## src/rtl/reg_fifo_arbiter.sv

```systemverilog
// reg_fifo_arbiter: round-robin arbiter and sequencer in front of a shared
// 4-bit register-index FIFO that exports no full/empty status.
//   clk, reset          : clock, synchronous active-high reset (shared with the buffer)
//   req_valid/req_reg   : NUM_REQ requesters, 4-bit index each
//   req_ready           : one-hot combinational grant
//   fifo_write_en/_reg  : buffer push port
//   fifo_read_en/_reg   : buffer pop port and head
//   out_valid/out_reg   : head presented to the consumer; out_ready accepts it
//   flush/flush_done    : discard all buffered entries; one-cycle completion pulse
//   count               : registered occupancy
//   busy                : flush sequence in progress
module reg_fifo_arbiter #(
    parameter int unsigned NUM_REQ = 4,
    parameter int unsigned DEPTH   = 32,
    localparam int unsigned PW     = (NUM_REQ > 1) ? $clog2(NUM_REQ) : 1,
    localparam int unsigned CW     = $clog2(DEPTH) + 1
) (
    input  logic                 clk,
    input  logic                 reset,
    input  logic [NUM_REQ-1:0]   req_valid,
    input  logic [4*NUM_REQ-1:0] req_reg,
    output logic [NUM_REQ-1:0]   req_ready,
    output logic                 fifo_write_en,
    output logic [3:0]           fifo_write_reg,
    output logic                 fifo_read_en,
    input  logic [3:0]           fifo_read_reg,
    output logic                 out_valid,
    output logic [3:0]           out_reg,
    input  logic                 out_ready,
    input  logic                 flush,
    output logic                 flush_done,
    output logic [CW-1:0]        count,
    output logic                 busy
);

    localparam int unsigned CPW = PW + 1;

    typedef enum logic {
        ST_RUN   = 1'b0,
        ST_FLUSH = 1'b1
    } state_t;

    state_t          state_q, state_d;
    logic [PW-1:0]   rr_q, rr_d;
    logic [CW-1:0]   count_q, count_d;

    logic            space;
    logic            gnt_any;
    logic [PW-1:0]   gnt_idx;
    logic [CPW-1:0]  cand;
    logic            pop;
    logic [3:0]      req_reg_arr [NUM_REQ];

    // Unpack the flat requester index bus.
    for (genvar g = 0; g < NUM_REQ; g++) begin : g_unpack
        assign req_reg_arr[g] = req_reg[4*g +: 4];
    end

    // State, round-robin pointer and occupancy registers.
    always_ff @(posedge clk) begin
        if (reset) begin
            state_q <= ST_RUN;
            rr_q    <= '0;
            count_q <= '0;
        end else begin
            state_q <= state_d;
            rr_q    <= rr_d;
            count_q <= count_d;
        end
    end

    // Next-state, grant and pop logic.
    always_comb begin
        state_d        = state_q;
        rr_d           = rr_q;
        count_d        = count_q;
        gnt_any        = 1'b0;
        gnt_idx        = '0;
        cand           = '0;
        req_ready      = '0;
        fifo_write_reg = 4'h0;
        out_valid      = 1'b0;
        pop            = 1'b0;

        // A same-cycle pop does not free a slot: the buffer checks full on pre-edge pointers.
        space = (count_q < CW'(DEPTH - 1));

        // Search from rr_q upward with wrap; the first valid requester wins.
        if ((state_q == ST_RUN) && space && !flush) begin
            for (logic [CPW-1:0] k = '0; k < CPW'(NUM_REQ); k = k + CPW'(1)) begin
                cand = {1'b0, rr_q} + k;
                if (cand >= CPW'(NUM_REQ)) begin
                    cand = cand - CPW'(NUM_REQ);
                end
                if (!gnt_any && req_valid[cand[PW-1:0]]) begin
                    gnt_any = 1'b1;
                    gnt_idx = cand[PW-1:0];
                end
            end
        end

        if (gnt_any) begin
            req_ready[gnt_idx] = 1'b1;
            fifo_write_reg     = req_reg_arr[gnt_idx];
            rr_d               = (gnt_idx == PW'(NUM_REQ - 1)) ? '0 : gnt_idx + PW'(1);
        end

        case (state_q)
            ST_RUN: begin
                out_valid = (count_q != '0);
                pop       = out_valid && out_ready;
                if (flush) begin
                    state_d = ST_FLUSH;
                end
            end
            ST_FLUSH: begin
                // Drain one entry per cycle; leave once empty was observed.
                pop = (count_q != '0);
                if (count_q == '0) begin
                    state_d = ST_RUN;
                end
            end
            default: state_d = ST_RUN;
        endcase

        count_d = count_q + CW'(gnt_any) - CW'(pop);
    end

    assign fifo_write_en = gnt_any;
    assign fifo_read_en  = pop;
    assign out_reg       = fifo_read_reg;
    assign flush_done    = (state_q == ST_FLUSH) && (count_q == '0);
    assign busy          = (state_q == ST_FLUSH);
    assign count         = count_q;

endmodule
```

## config.mk

```make
export PLATFORM = asap7
export DESIGN_NAME = reg_fifo_arbiter
export DESIGN_NICKNAME = d
export VERILOG_FILES = /design/src/rtl/reg_fifo_arbiter.sv
export SDC_FILE = /design/constraint.sdc
export NUM_CORES = 1
export LEC_CHECK = 0
export BUFFER_PORTS_ARGS = -buffer_cell BUFx4_ASAP7_75t_R
export CORE_ASPECT_RATIO = 0.7
export CORE_MARGIN = 1
export CORE_UTILIZATION = 42
export CORNER = BC
export DETAILED_ROUTE_END_ITERATION = 10
export PLACE_DENSITY = 0.77
export SLEW_MARGIN = 20
export SYNTH_ARGS = -nofsm -noshare
export SYNTH_HDL_FRONTEND = slang
export SYNTH_SLANG_ARGS = --single-unit
```

## constraint.sdc

```tcl
# times in ps, capacitances in fF
create_clock -name clk -period 240 [get_ports clk]
set_input_delay 12 -clock clk [delete_from_list [all_inputs] [get_ports clk]]
set_output_delay 12 -clock clk [all_outputs]
set_load 5 [all_outputs]
```

Word-level counts from Yosys, hierarchy flattened
Cells that the tools add are included.
Word-level totals
  register bits after elaboration: 9
  input port bits: 28
  output and inout bits: 23
Cells by class
  $add $sub $neg: 10
  $lt $le $gt $ge: 12
  equal/unequal tests: 1
  multiplexer cells: 42
  bitwise gates (word level): 2
  reduce and logical (&&, ||, !) cells: 14
Operators with widths (count)
  $mux W2: 14
  $mux W1: 16
  $mux W4: 4
  $lt A2 B3 Y1 const B: 5
  $ge A3 B3 Y1 const B: 4
  $bmux W1 S2: 4
  $bmux W4 S2: 1
  $logic_and A1 B1 Y1: 8
  $sub A2 B1 Y2 const B: 4
  $add A2 B2 Y3 const B: 2
  $add A6 B1 Y6: 1
  $logic_not A6 Y1: 1
  $lt A6 B5 Y1 const B: 1
  $reduce_bool A6 Y1: 1
  $sub A6 B1 Y6: 1
  $logic_not A1 Y1: 4
  $pmux W1 S2: 2
  $add A2 B1 Y3 const B: 1
  $ge A2 B3 Y1 const B: 1
  $not A2 Y3: 1
  $add A2 B1 Y2 const B: 1
  $demux W1 S2: 1
  $eq A2 B2 Y1 const B: 1
  $ge A2 B1 Y1 const B: 1
  $not A1 Y1: 1

Longest topological paths before layout
Gate-level depths: netlist (run 1).
  depth in word-level cells: 25
  gate-level depth with buffers: 11

Worst setup path after synthesis (run 1)
Ideal clock, no wire load.
  path type: register -> register
  start point: reg count_q[1] (netlist: count[1])
  end point: reg count_q[2] (netlist: count[2])
  library setup time: 15.0 ps
  arrival time: 257.3 ps
  required time: 225.0 ps
  setup slack: -32.3 ps
  cell stages (with the launch flop): 10
  path buffers: 1
  cell sequence: DFFHQNx1 > BUFx4f > AND5x1 > AOI22x1 > XNOR2x2 > AND2x2 > FAx1 > XNOR2x2 > XNOR2x2 > AND2x2
On the way
  elaborated cells on any way between the ends: 9
  classes of those cells: add/sub: 2; order compare: 1; mux: 2; reduce/logical: 4
RTL lines
  start: declaration: line 45  | logic [CW-1:0] count_q, count_d;
  start signal: assignment: line 68  | count_q <= count_d;
  $reduce_bool A6 Y1 (*): line 110, 118
  $logic_and A1 B1 Y1: line 111  | pop = out_valid && out_ready;
  $pmux W1 S2 (*): line 108  | case (state_q)
  via fifo_read_en: line 25  | output logic fifo_read_en,
  $sub A6 B1 Y6 (*): line 126  | count_d = count_q + CW'(gnt_any) - CW'(pop);
Mark *: on every way through the listed nets, which the timed path passes. The rest lies on a longest branch.
A chain may end at the register's enable or synchronous reset.

Final worst setup path (run 1)
  start point: reg count_q[0] (netlist: count[0])
  end point: reg count_q[2] (netlist: count[2])
On the way
  longest elaborated chain between the ends: 6
  elaborated cells on any way between the ends: 9
  classes of those cells: add/sub: 2; order compare: 1; mux: 2; reduce/logical: 4
Ends and longest elaborated chain
  $lt A6 B5 Y1: line 86  | space = (count_q < CW'(DEPTH - 1));
  $logic_and A1 B1 Y1 (2 in series): line 89  | if ((state_q == ST_RUN) && space && !flush) begin
  $mux W1: line 89
  $add A6 B1 Y6: line 126
  $sub A6 B1 Y6 (*): line 126
Every way passes the cells marked *; elsewhere a longest branch is shown, timed or not.

==> results.py, run 1 <==
metrics = {
    "global_route": {
        "track_usage_pct": 7.348,
        "grt_pass1_wl_um": 503,
        "grt-ovfl-total": 0,
        "grt_pass1_vias": 1146,
        "grt_max_degree": 8,
    },
    "timing": {
        "setup_tns_ps": 0,
        "min_period_ps": 238.8,
        "slew_headroom_pct": 85.58,
        "fin_ws_ps": 1.160,
        "fmax_mhz": 4187,
        "finClkSkew_ps": 2.041,
        "timing_worst_slew_pin_value_ps": 46.15,
        "final-hold-violation-count": 0,
        "fin_crit_sh_pct": 99.52,
        "grt_setup_unrepaired": "true",
        "slew_viol_final": 0,
        "finalSetupViolCount": 0,
    },
    "layout": {
        "syn_to_final_growth_pct": 54.74,
        "layout.core_utilization_pct": 68.91,
        "drive_above_1_share_pct": 63.35,
        "finalInstanceArea_um2": 19.29,
        "layout.nets": 191,
        "num_antenna_cells": 0,
        "fill_cells": 132,
    },
    "logic_synthesis": {
        "ys_ff_latch": 9,
        "netlist_area_um2": 12.47,
        "async_reset_ff_share_pct": 0,
        "ys_warn_count": 1,
        "synth-compound-area-share_pct": 26.67,
        "synth_comb_area_leader": "compound AO/OA/AOI/OAI gates",
        "ys.flop_type": "DFFHQNx1",
        "synth.area.top_cells": "DFFHQNx1 (21%), AND2x2 (6.3%), INVx1 (5.6%)",
        "syn-num-nets": 133,
        "yosys.area_share.simple_pct": 26.55,
        "synth_seq_area_share_pct": 21.05,
        "synthCells": 104,
        "synth_cell_types": 35,
        "yosysTopAreaCell": "DFFHQNx1",
        "synthAdderAreaFrac_pct": 1.637,
        "synth_top_area_share_pct": 21.05,
        "synthXorXnorAreaFrac_pct": 7.719,
        "syn_area_per_cell_um2": 0.1199,
    },
    "worst_setup_path": {
        "arrival_ps": 263,
        "end_kind": "flip-flop",
        "slowest_delay_ps": 42,
        "critical_path.endpoint": "count[2]",
        "rr_startpoint": "count[0]",
        "path_common_cell": "XNOR2x2",
        "crit_start": "count[0]",
        "start_kind": "flip-flop",
        "cpLargestDelayFamily": "XOR/XNOR gates",
        "reg2regPathDepth": 9,
        "crit_slowest_cell": "DFFHQNx1",
        "crit_buf_inv": 1,
        "cp.required_ps": 264,
        "reg2reg_slack_ps": 1,
        "path_depth": 9,
        "crit_path_cell_trace": "BUFx3 -> AND5x2 -> AOI22x1 -> XNOR2x2 -> AND2x4 -> FAx1 -> XNOR2x2 -> XNOR2x2 -> AND2x2",
        "cp_max_fo": 3,
        "criticalPathCategory": "flip-flop to flip-flop",
        "r2r_end": "count[2]",
    },
    "die": {
        "io-pin-count": 51,
        "fp.dieW_um": 8.511,
        "initial_core_util_pct": 44.53,
        "die_h_um": 6.558,
        "core_um2": 27.99,
        "die-area_um2": 55.82,
        "rows": 16,
    },
    "routing": {
        "dr.pass1.iters": 2,
        "ant_nets": 0,
        "wl_per_cell_um": 1.668,
        "num_vias": 1210,
        "initialDrtViolationCount": 47,
        "viasPerCell": 6.269,
        "drcViolationCount": 0,
        "routed_wl_um": 322,
    },
    "job": {
        "maxCapViolations": 0,
    },
    "placed_design": {
        "pre_cts_ws_ps": 1.514,
        "portBuffers": 42,
        "dpl_cell_area_um2": 17.19,
        "place_congestion": 0.4961,
        "dp_hpwl_um": 241.3,
    },
    "clock_network": {
        "cts_sinks": 9,
        "clock_path_buffers": 2,
        "cts_tree": "built",
        "clkSlewWorstSetupHoldPaths_ps": 15,
        "cts_htree_levels": 1,
        "clk_latency_ps": 29,
        "cts_buffers": 3,
        "clockRootBuffer": "BUFx2",
    },
    "power_and_ir_drop": {
        "p_per_area_nw_per_um2": 33020,
        "switchingPower_uw": 239.8,
        "vdd_ir_drop_max_mv": 6.553,
        "sequentialPowerShare_pct": 15.8,
        "intPower_uw": 397.0,
        "clkPwrFrac_pct": 10.4,
        "p_comb_share_pct": 73.8,
        "p_leak_uw": 0.01336,
        "p_sw_share_pct": 37.66,
    },
    "worst_hold_path": {
        "hold_class": "input port to flip-flop",
        "min-delay-start": "reset",
    },
    "outcome": {
        "outcome": "finished clean",
    },
}
[state kept, by name (all words and copies together) (netlist names)]
signal and flops:
count 6, rr_q 2, busy 1
[metal layers]
| layer | track usage [%] | wire length (um) | vias up |
|---|---|---|---|
| M1 | - | - | 467 |
| M2 | 16.16 | 114 | 622 |
| M6 | 0 | 0 | 0 |
| M5 | 4.281 | 24 | 0 |
| M4 | 2.925 | 37 | 37 |
| M3 | 13.05 | 146 | 84 |
| M7 | 0 | 0 | - |
[metrics by stage]
step	power, uW	std cells	hold slack [ps]
6_report	636.9	193	7.601
5_1_grt	653.2	193	7.305
4_1_cts	607.1	189	6.411
3_5_place_dp	512.3	173	24.10
3_3_place_gp	509.8	173	24.10
2_1_floorplan	425.7	104	6.734
[power groups by stage]
stage	clock, uW	sequential [uW]	combinational, uW
6_report	66.3	100	470
5_1_grt	68.9	101	483
3_5_place_dp	0	109	404
2_1_floorplan	0	110	315
4_1_cts	66.6	99.3	441
3_3_place_gp	0	108	402
[cells in the final DEF, fill, tap and decap left out, drive strengths merged, types with 3 or more instances in the layout]
cell    instances
OAI21           3
XNOR2           4
NAND2           7
AO221           4
AO32            4
OA21            3
AND2           10
AND3            5
DFFHQN          9
OA211           3
AO21            4
INV            16
BUF            69
[worst min-delay path by stage]
stage	slack [ps]	depth (start not counted)	end
after floorplan	7	1	count[4]
after CTS	6	3	count[4]
after global routing	7	3	count[4]
after detailed placement	24	0	out_reg[1]
final	8	3	count[4]
after global placement	24	0	out_reg[1]
[layout make-up]
type                       count  area (um2)  share of cell area [%]
inverter                      16      0.6998                   3.628
multi-input combinational     67       8.150                   42.25
timing repair buffer          65       6.415                   33.26
sequential                     9       2.639                   13.68
clock buffer                   4      0.4520                   2.343
tap                           32      0.9331                   4.838
[tightest hold or removal path, cell delays in order]
cell and delay, ps:
BUFx2 10, BUFx4 19, AOI21x1 7
[what timing repair did]
action / 4_1_cts / 5_1_grt
resized for setup: 2 / 7
setup buffers: 11 / 4
setup endpoints to repair: 4 / 6
endpoints found under the hold margin: 4 / 0
hold buffers: 1 / 0
pin swaps: 2 / 8
gates cloned: 0 / 0
[Yosys cell counts, types with 2 or more instances]
cell type,instances
AND2x2,9
AND3x1,3
AND4x2,2
AO21x1,4
AO221x2,3
AO32x1,4
AOI211x1,2
AOI21x1,2
BUFx2,6
BUFx6f,3
DFFHQNx1,9
INVx1,16
NAND2x1,7
NOR2x1,2
OA211x2,3
OA21x2,3
OAI21x1,3
OR3x1,2
XNOR2x2,4
XOR2x2,2
[cell families after synthesis]
logic type,Yosys count
AO/OA/AOI/OAI,27
XOR/XNOR,6
adder cells (fa/ha/maj),1
buffers and inverters,28
flip-flops,9
AND/OR/NAND/NOR,33
No activity file was read; power rests on OpenSTA's default activity.
==> inputs of run 2 (changes only) <==
Settings changed: ABC_AREA set to 1, CORE_UTILIZATION 42 to 45, PLACE_DENSITY 0.77 to 0.76, SLEW_MARGIN 20 to 5.
==> run 2 against run 1 <==
  * The flow now finishes with violations (setup timing)
  * Via count increased by 47%
  * Sequential share of layout area decreased by 5.2 points
  * Sequential cell count unchanged
  * Synthesized cell count increased by 76%
  * First-iteration DRC count decreased by 74%
  * Global-route usage increased by 0.37 points
  * Die area increased by 32%
  * Routed wire length increased by 38%
  * Sequential power increased by 6%
==> results.py, run 2 <==
metrics = {
    "outcome": {
        "outcome": "complete, but fails checks",
        "violations": "setup timing",
    },
    "timing": {
        "slew_headroom_pct": 85.96,
        "slew_viol_final": 0,
        "final-hold-violation-count": 0,
        "fin_ws_ps": -40.60,
        "min_period_ps": 280.6,
        "setup_tns_ps": -318.8,
        "finalSetupViolCount": 10,
        "finClkSkew_ps": 2.682,
        "timing_worst_slew_pin_value_ps": 44.92,
        "fmax_mhz": 3564,
        "grt_setup_unrepaired": "true",
        "fin_crit_sh_pct": 116.9,
    },
    "routing": {
        "num_vias": 1784,
        "ant_nets": 0,
        "wl_per_cell_um": 1.379,
        "routed_wl_um": 444,
        "drcViolationCount": 0,
        "viasPerCell": 5.540,
        "dr.pass1.iters": 2,
        "initialDrtViolationCount": 12,
    },
    "logic_synthesis": {
        "async_reset_ff_share_pct": 0,
        "yosysMostFrequentCell": "INVx1",
        "netlist_area_um2": 19.35,
        "synth_common_cells": "INVx1 (35), NAND2x1 (25), AOI21x1 (24)",
        "ys_ff_latch": 9,
        "synth_top_area_share_pct": 14.47,
        "synthCells": 183,
        "syn_area_per_cell_um2": 0.1057,
        "ys.flop_type": "DFFHQNx1",
        "synth_seq_area_share_pct": 13.56,
        "ys_warn_count": 1,
        "syn-num-nets": 212,
        "synth_cell_types": 30,
        "synth.area.top_cells": "AOI21x1 (14%), DFFHQNx1 (14%), NAND2x1 (11%)",
        "yosysTopAreaCell": "AOI21x1",
    },
    "layout": {
        "syn_to_final_growth_pct": 60.36,
        "layout_common_cells": "BUFx3 (54), BUFx4 (33), INVx1 (30)",
        "final_common_cell": "BUFx3",
        "largest_reg_flops": 6,
        "drive_above_1_share_pct": 54.26,
        "num_antenna_cells": 0,
        "layout.nets": 312,
    },
    "worst_setup_path": {
        "criticalPathCategory": "flip-flop to output port",
        "cp.required_ps": 228,
        "rr_startpoint": "rr_q[0]",
        "cpLargestDelayFamily": "simple AND/OR/NAND/NOR gates",
        "cp_max_fo": 8,
        "path_common_cell": "BUFx6f",
        "crit_slowest_cell": "DFFHQNx1",
        "end_kind": "output port",
        "crit_path_cell_trace": "BUFx6f -> BUFx6f -> NAND2x2 -> NAND2x1 -> NOR2x1 -> BUFx3 -> NAND2x2 -> NOR2x2 -> BUFx6f -> NOR2x2 -> NOR3x1 -> OAI21x1 -> AOI21x1 -> BUFx6f",
        "arrival_ps": 269,
        "slowest_delay_ps": 45,
        "start_kind": "flip-flop",
        "crit_buf_inv": 5,
        "crit_start": "rr_q[0]",
    },
    "clock_network": {
        "cts_sinks": 9,
        "clock_path_buffers": 2,
        "cts_buffers": 3,
        "cts_htree_levels": 1,
        "clkSlewWorstSetupHoldPaths_ps": 16,
        "cts_tree": "built",
        "clockRootBuffer": "BUFx2",
        "clk_latency_ps": 30,
    },
    "power_and_ir_drop": {
        "sequentialPowerShare_pct": 11.2,
        "power_uw": 939.4,
        "p_comb_share_pct": 81.6,
        "p_sw_share_pct": 47.79,
        "vdd_ir_drop_max_mv": 6.912,
        "switchingPower_uw": 449.0,
        "intPower_uw": 490.4,
        "p_leak_uw": 0.02219,
        "p_per_area_nw_per_um2": 30280,
        "clkPwrFrac_pct": 7.2,
    },
    "worst_hold_path": {
        "hold_class": "input port to flip-flop",
        "min-delay-start": "reset",
    },
    "global_route": {
        "grt_max_degree": 10,
        "grt_pass1_vias": 1767,
        "grt-ovfl-total": 0,
        "grt_pass1_wl_um": 752,
        "track_usage_pct": 7.723,
    },
    "die": {
        "fp.dieW_um": 9.837,
        "rows": 20,
        "core_um2": 41.99,
        "initial_core_util_pct": 46.08,
        "die-area_um2": 73.64,
        "die_h_um": 7.486,
        "io-pin-count": 51,
    },
    "placed_design": {
        "dp_hpwl_um": 355.7,
        "place_congestion": 0.5091,
        "portBuffers": 42,
    },
    "job": {
        "maxCapViolations": 0,
    },
}
-- run 2: cell types whose count changed in the layout (fill, tap and decap cells not counted), sizes merged, moves of 3 or more --
cell   previous run  this run
AND3              5         1
AO21              4         1
AO221             4         0
AO32              4         0
AOI21             2        24
BUF              69       107
INV              16        42
NAND2             7        33
NOR2              2        18
NOR3              1         9
OAI21             3        15
XNOR2             4         1
-- run 2: per-stage QoR --
| stage | hold WS, ps | util (%) | area, um2 | setup slack [ps] | cells |
|---|---|---|---|---|---|
| finish | 7.823 | 73.89 | 31.03 | -40.60 | 322 |
| global placement | 24.10 | 68.16 | 28.62 | -19.54 | 305 |
| global route | 6.290 | 73.89 | 31.03 | -48.68 | 322 |
| CTS | 6.781 | 72.81 | 30.57 | -40.80 | 319 |
| detailed placement | 24.10 | 68.16 | 28.62 | -24.87 | 305 |
| floorplan | 22.20 | - | 19.68 | -35.88 | 183 |
-- run 2: worst register-to-register path: stages, from the launching register on --
cell      delay (ps)
DFFHQNx1          44
BUFx6f            21
BUFx6f            15
NAND2x2            8
NAND2x1            9
NAND2x1           12
BUFx3             15
INVx2              4
AO21x2            22
INVx6              8
NAND2x2            7
INVx2              7
FAx1              18
OR4x1             30
OA21x2            15
NAND2x1            9
AND3x1            18
-- run 2: logic make-up (layout without fill, tap and decap cells) --
group | count (synthesis) | count (layout) | share of synthesized area, %
AOI/OAI and AO/OA | 44 | 44 | 26.15
xor gates and xnor gates | 4 | 4 | 3.542
adders and majority gates | 1 | 1 | 1.055
buffers and inverters | 51 | 149 | 15.37
DFF | 9 | 9 | 13.56
and+or+nand+nor | 74 | 75 | 40.32
-- run 2: layer usage --
metal / global-route usage, % / routed length, um
M2: 16.95 / 170
M3: 15.35 / 208
M4: 2.468 / 38
M5: 2.826 / 26
M6: 0.08475 / 0
M7: 0 / 0
-- run 2: layout make-up --
class	instances	area, um2
multi-input combinational	124	14.32
inverter	41	2.085
sequential	9	2.624
tap	40	1.166
fill	217	10.96
clock buffer	4	0.4520
timing repair inverter	1	0.05832
timing repair buffer	103	10.32
-- run 2: final timing paths --
path                       endpoint  slack [ps]  cells after the start
setup / recovery  fifo_write_reg[0]         -41                     14
hold / removal              rr_q[1]           8                      3
setup reg to reg           count[4]         -27                     16
hold reg to reg            count[4]          61                      3
-- run 2: power by group through the flow --
| stage | sequential (uW) | clock [uW] | combinational, uW |
|---|---|---|---|
| after floorplan | 109 | 0 | 479 |
| after global placement | 108 | 0 | 694 |
| after detailed placement | 108 | 0 | 699 |
| after CTS | 106 | 67.7 | 745 |
| after global routing | 107 | 71.2 | 793 |
| final | 106 | 67.6 | 766 |
-- run 2: timing repair --
action	4_1_cts	5_1_grt
setup buffers	9	4
pin swaps	14	18
setup endpoints to repair	11	13
cloned	1	1
hold buffers	1	0
gates resized for setup	23	4
hold endpoints to repair	3	0
==> inputs of run 3 (changes only) <==
Settings changed: CORE_UTILIZATION 45 to 47, PLACE_DENSITY 0.76 to 0.78.
==> run 3 against run 2 <==
  * The run still ends with setup timing unresolved
  * Fmax fell by 0.79%
  * Total power fell by 0.45%
  * Hold slack better by 1.4 ps
  * Register-to-register slack hardly changed
  * Combinational power grew 2%
  * Global-route usage grew 0.91 points
  * Final cell count is 0.31% lower
  * First-iteration DRC count shrank 58%
  * Die area fell by 3.3%
  * Critical path depth decreased by 2
  * Largest cell class unchanged
  * Largest power group unchanged
==> results.py, run 3 (same netlist as run 2, synthesis figures left out) <==
metrics = {
    "worst_hold_path": {
        "min-delay-start": "reset",
        "hold_class": "input port to flip-flop",
        "hold_path_end": "rr_q[1]",
        "hold_depth": 3,
    },
    "clock_network": {
        "clkSlewWorstSetupHoldPaths_ps": 14,
        "clk_latency_ps": 29,
        "cts_htree_levels": 1,
        "clock_path_buffers": 2,
        "clockRootBuffer": "BUFx2",
        "cts_buffers": 3,
        "cts_tree": "built",
        "cts_sinks": 9,
    },
    "layout": {
        "num_antenna_cells": 0,
        "final_common_cell": "BUFx3",
        "largest_reg_flops": 6,
        "layout.cells.non_filler": 321,
        "fill_cells": 194,
        "layout_common_cells": "BUFx3 (53), BUFx4 (34), INVx1 (30)",
        "syn_to_final_growth_pct": 60.13,
        "drive_above_1_share_pct": 54.06,
        "layout.nets": 313,
    },
    "routing": {
        "drcViolationCount": 0,
        "dr_wl_m3_um": 229,
        "wl_per_cell_um": 1.489,
        "ant_nets": 0,
        "initialDrtViolationCount": 5,
        "routed_wl_um": 478,
        "dr.pass1.iters": 3,
        "num_vias": 1841,
        "wl_m2_um": 183,
        "viasPerCell": 5.735,
        "dr_wl_m4_um": 41,
    },
    "die": {
        "fp.dieW_um": 9.668,
        "die-area_um2": 71.23,
        "core_um2": 39.06,
        "die_h_um": 7.368,
        "rows": 19,
        "initial_core_util_pct": 49.53,
        "io-pin-count": 51,
    },
    "worst_setup_path": {
        "slowest_delay_ps": 49,
        "crit_path_cell_trace": "BUFx6f -> BUFx6f -> XOR2x1 -> OAI21x1 -> NAND2x2 -> BUFx3 -> AOI21x1 -> NAND2x2 -> NAND2x2 -> BUFx3 -> NOR2x1 -> BUFx6f",
        "arrival_ps": 271,
        "reg2regPathDepth": 15,
        "reg2reg_slack_ps": -28,
        "end_kind": "output port",
        "crit_slowest_cell": "DFFHQNx2",
        "start_kind": "flip-flop",
        "r2r_end": "count[4]",
        "rr_startpoint": "rr_q[0]",
        "criticalPathCategory": "flip-flop to output port",
        "cp.required_ps": 228,
        "cp_max_fo": 5,
    },
    "timing": {
        "finalSetupViolCount": 11,
        "min_period_ps": 282.8,
        "final-hold-violation-count": 0,
        "slew_viol_final": 0,
        "fin_crit_sh_pct": 117.9,
        "holdWs_ps": 9.203,
        "finClkSkew_ps": 1.328,
        "timing_worst_slew_pin_value_ps": 43.62,
        "grt_setup_unrepaired": "true",
        "slew_headroom_pct": 86.37,
        "fmax_mhz": 3536,
        "setup_tns_ps": -377.7,
        "fin_ws_ps": -42.84,
    },
    "placed_design": {
        "dp.cells": 303,
        "place_congestion": 0.5266,
        "dp_hpwl_um": 363.7,
        "portBuffers": 42,
        "pre_cts_ws_ps": -27.81,
    },
    "global_route": {
        "track_usage_pct": 8.630,
        "grt-ovfl-total": 0,
        "grt_pass1_vias": 1816,
        "grt_pass1_wl_um": 774,
        "grt_max_degree": 10,
    },
    "job": {
        "maxCapViolations": 0,
    },
    "power_and_ir_drop": {
        "p_per_area_nw_per_um2": 30180,
        "power_uw": 935.2,
        "p_leak_uw": 0.02214,
        "vdd_ir_drop_max_mv": 6.941,
    },
    "outcome": {
        "outcome": "complete, but fails checks",
        "violations": "setup timing",
    },
}
==> run 3: stage by stage <==
stage / util (%) / area (um2)
floorplan: - / 19.68
global placement: 73.27 / 28.62
detailed placement: 73.27 / 28.62
CTS: 78.35 / 30.60
global route: 79.32 / 30.98
finish: 79.32 / 30.98
==> run 3: how the worst max path moves through the flow <==
| stage | start | cells past startpoint | slack [ps] | end |
|---|---|---|---|---|
| floorplan | rr_q[0] | 15 | -36 | count[4] |
| global placement | rr_q[0] | 14 | -21 | count[4] |
| detailed placement | rr_q[0] | 14 | -28 | count[4] |
| CTS | rr_q[0] | 12 | -44 | req_ready[0] |
| global route | rr_q[0] | 12 | -52 | req_ready[1] |
| finish | rr_q[0] | 12 | -43 | req_ready[1] |
==> run 3: report_power, final <==
group,switching [uW],total (uW),internal (uW)
clock,21.3,43.3,22.1
sequential,16.9,107,90.0
combinational,413,785,372
total,451,935,484
==> run 3: final cells by class <==
cell class                      instances  area (um2)  area share [%]
Multi-Input combinational cell        124       14.20           45.84
Timing Repair Buffer                  105       10.66           34.40
Sequential cell                         9       2.639           8.518
Inverter                               41       2.085           6.729
Tap cell                               38       1.108           3.576
Clock buffer                            4      0.2916          0.9412
==> run 3: critical path, delay by kind of cell, from the launching register on <==
kind | cells | cell delay (ps)
and+or+nand+nor | 4 | 60
AOI/OAI and AO/OA | 2 | 31
buffers and inverters | 5 | 77
xor gates and xnor gates | 1 | 20
DFF | 1 | 49
==> run 3: per-layer routing <==
metal | vias up | track usage, % | part of all wire, %
M1 | 750 | - | -
M2 | 959 | 19.85 | 38
M3 | 86 | 16.93 | 48
M4 | 46 | 2.952 | 8.6
M5 | 0 | 2.188 | 5.0
M6 | 0 | 0 | 0
M7 | - | 0 | 0
==> run 3: repair_timing <==
action,4_1_cts,5_1_grt
setup buffers,11,3
hold buffers,1,0
resized for setup,21,5
pin swaps,15,13
endpoints found under the setup margin,11,12
hold endpoints to repair,3,0
gates cloned,1,0
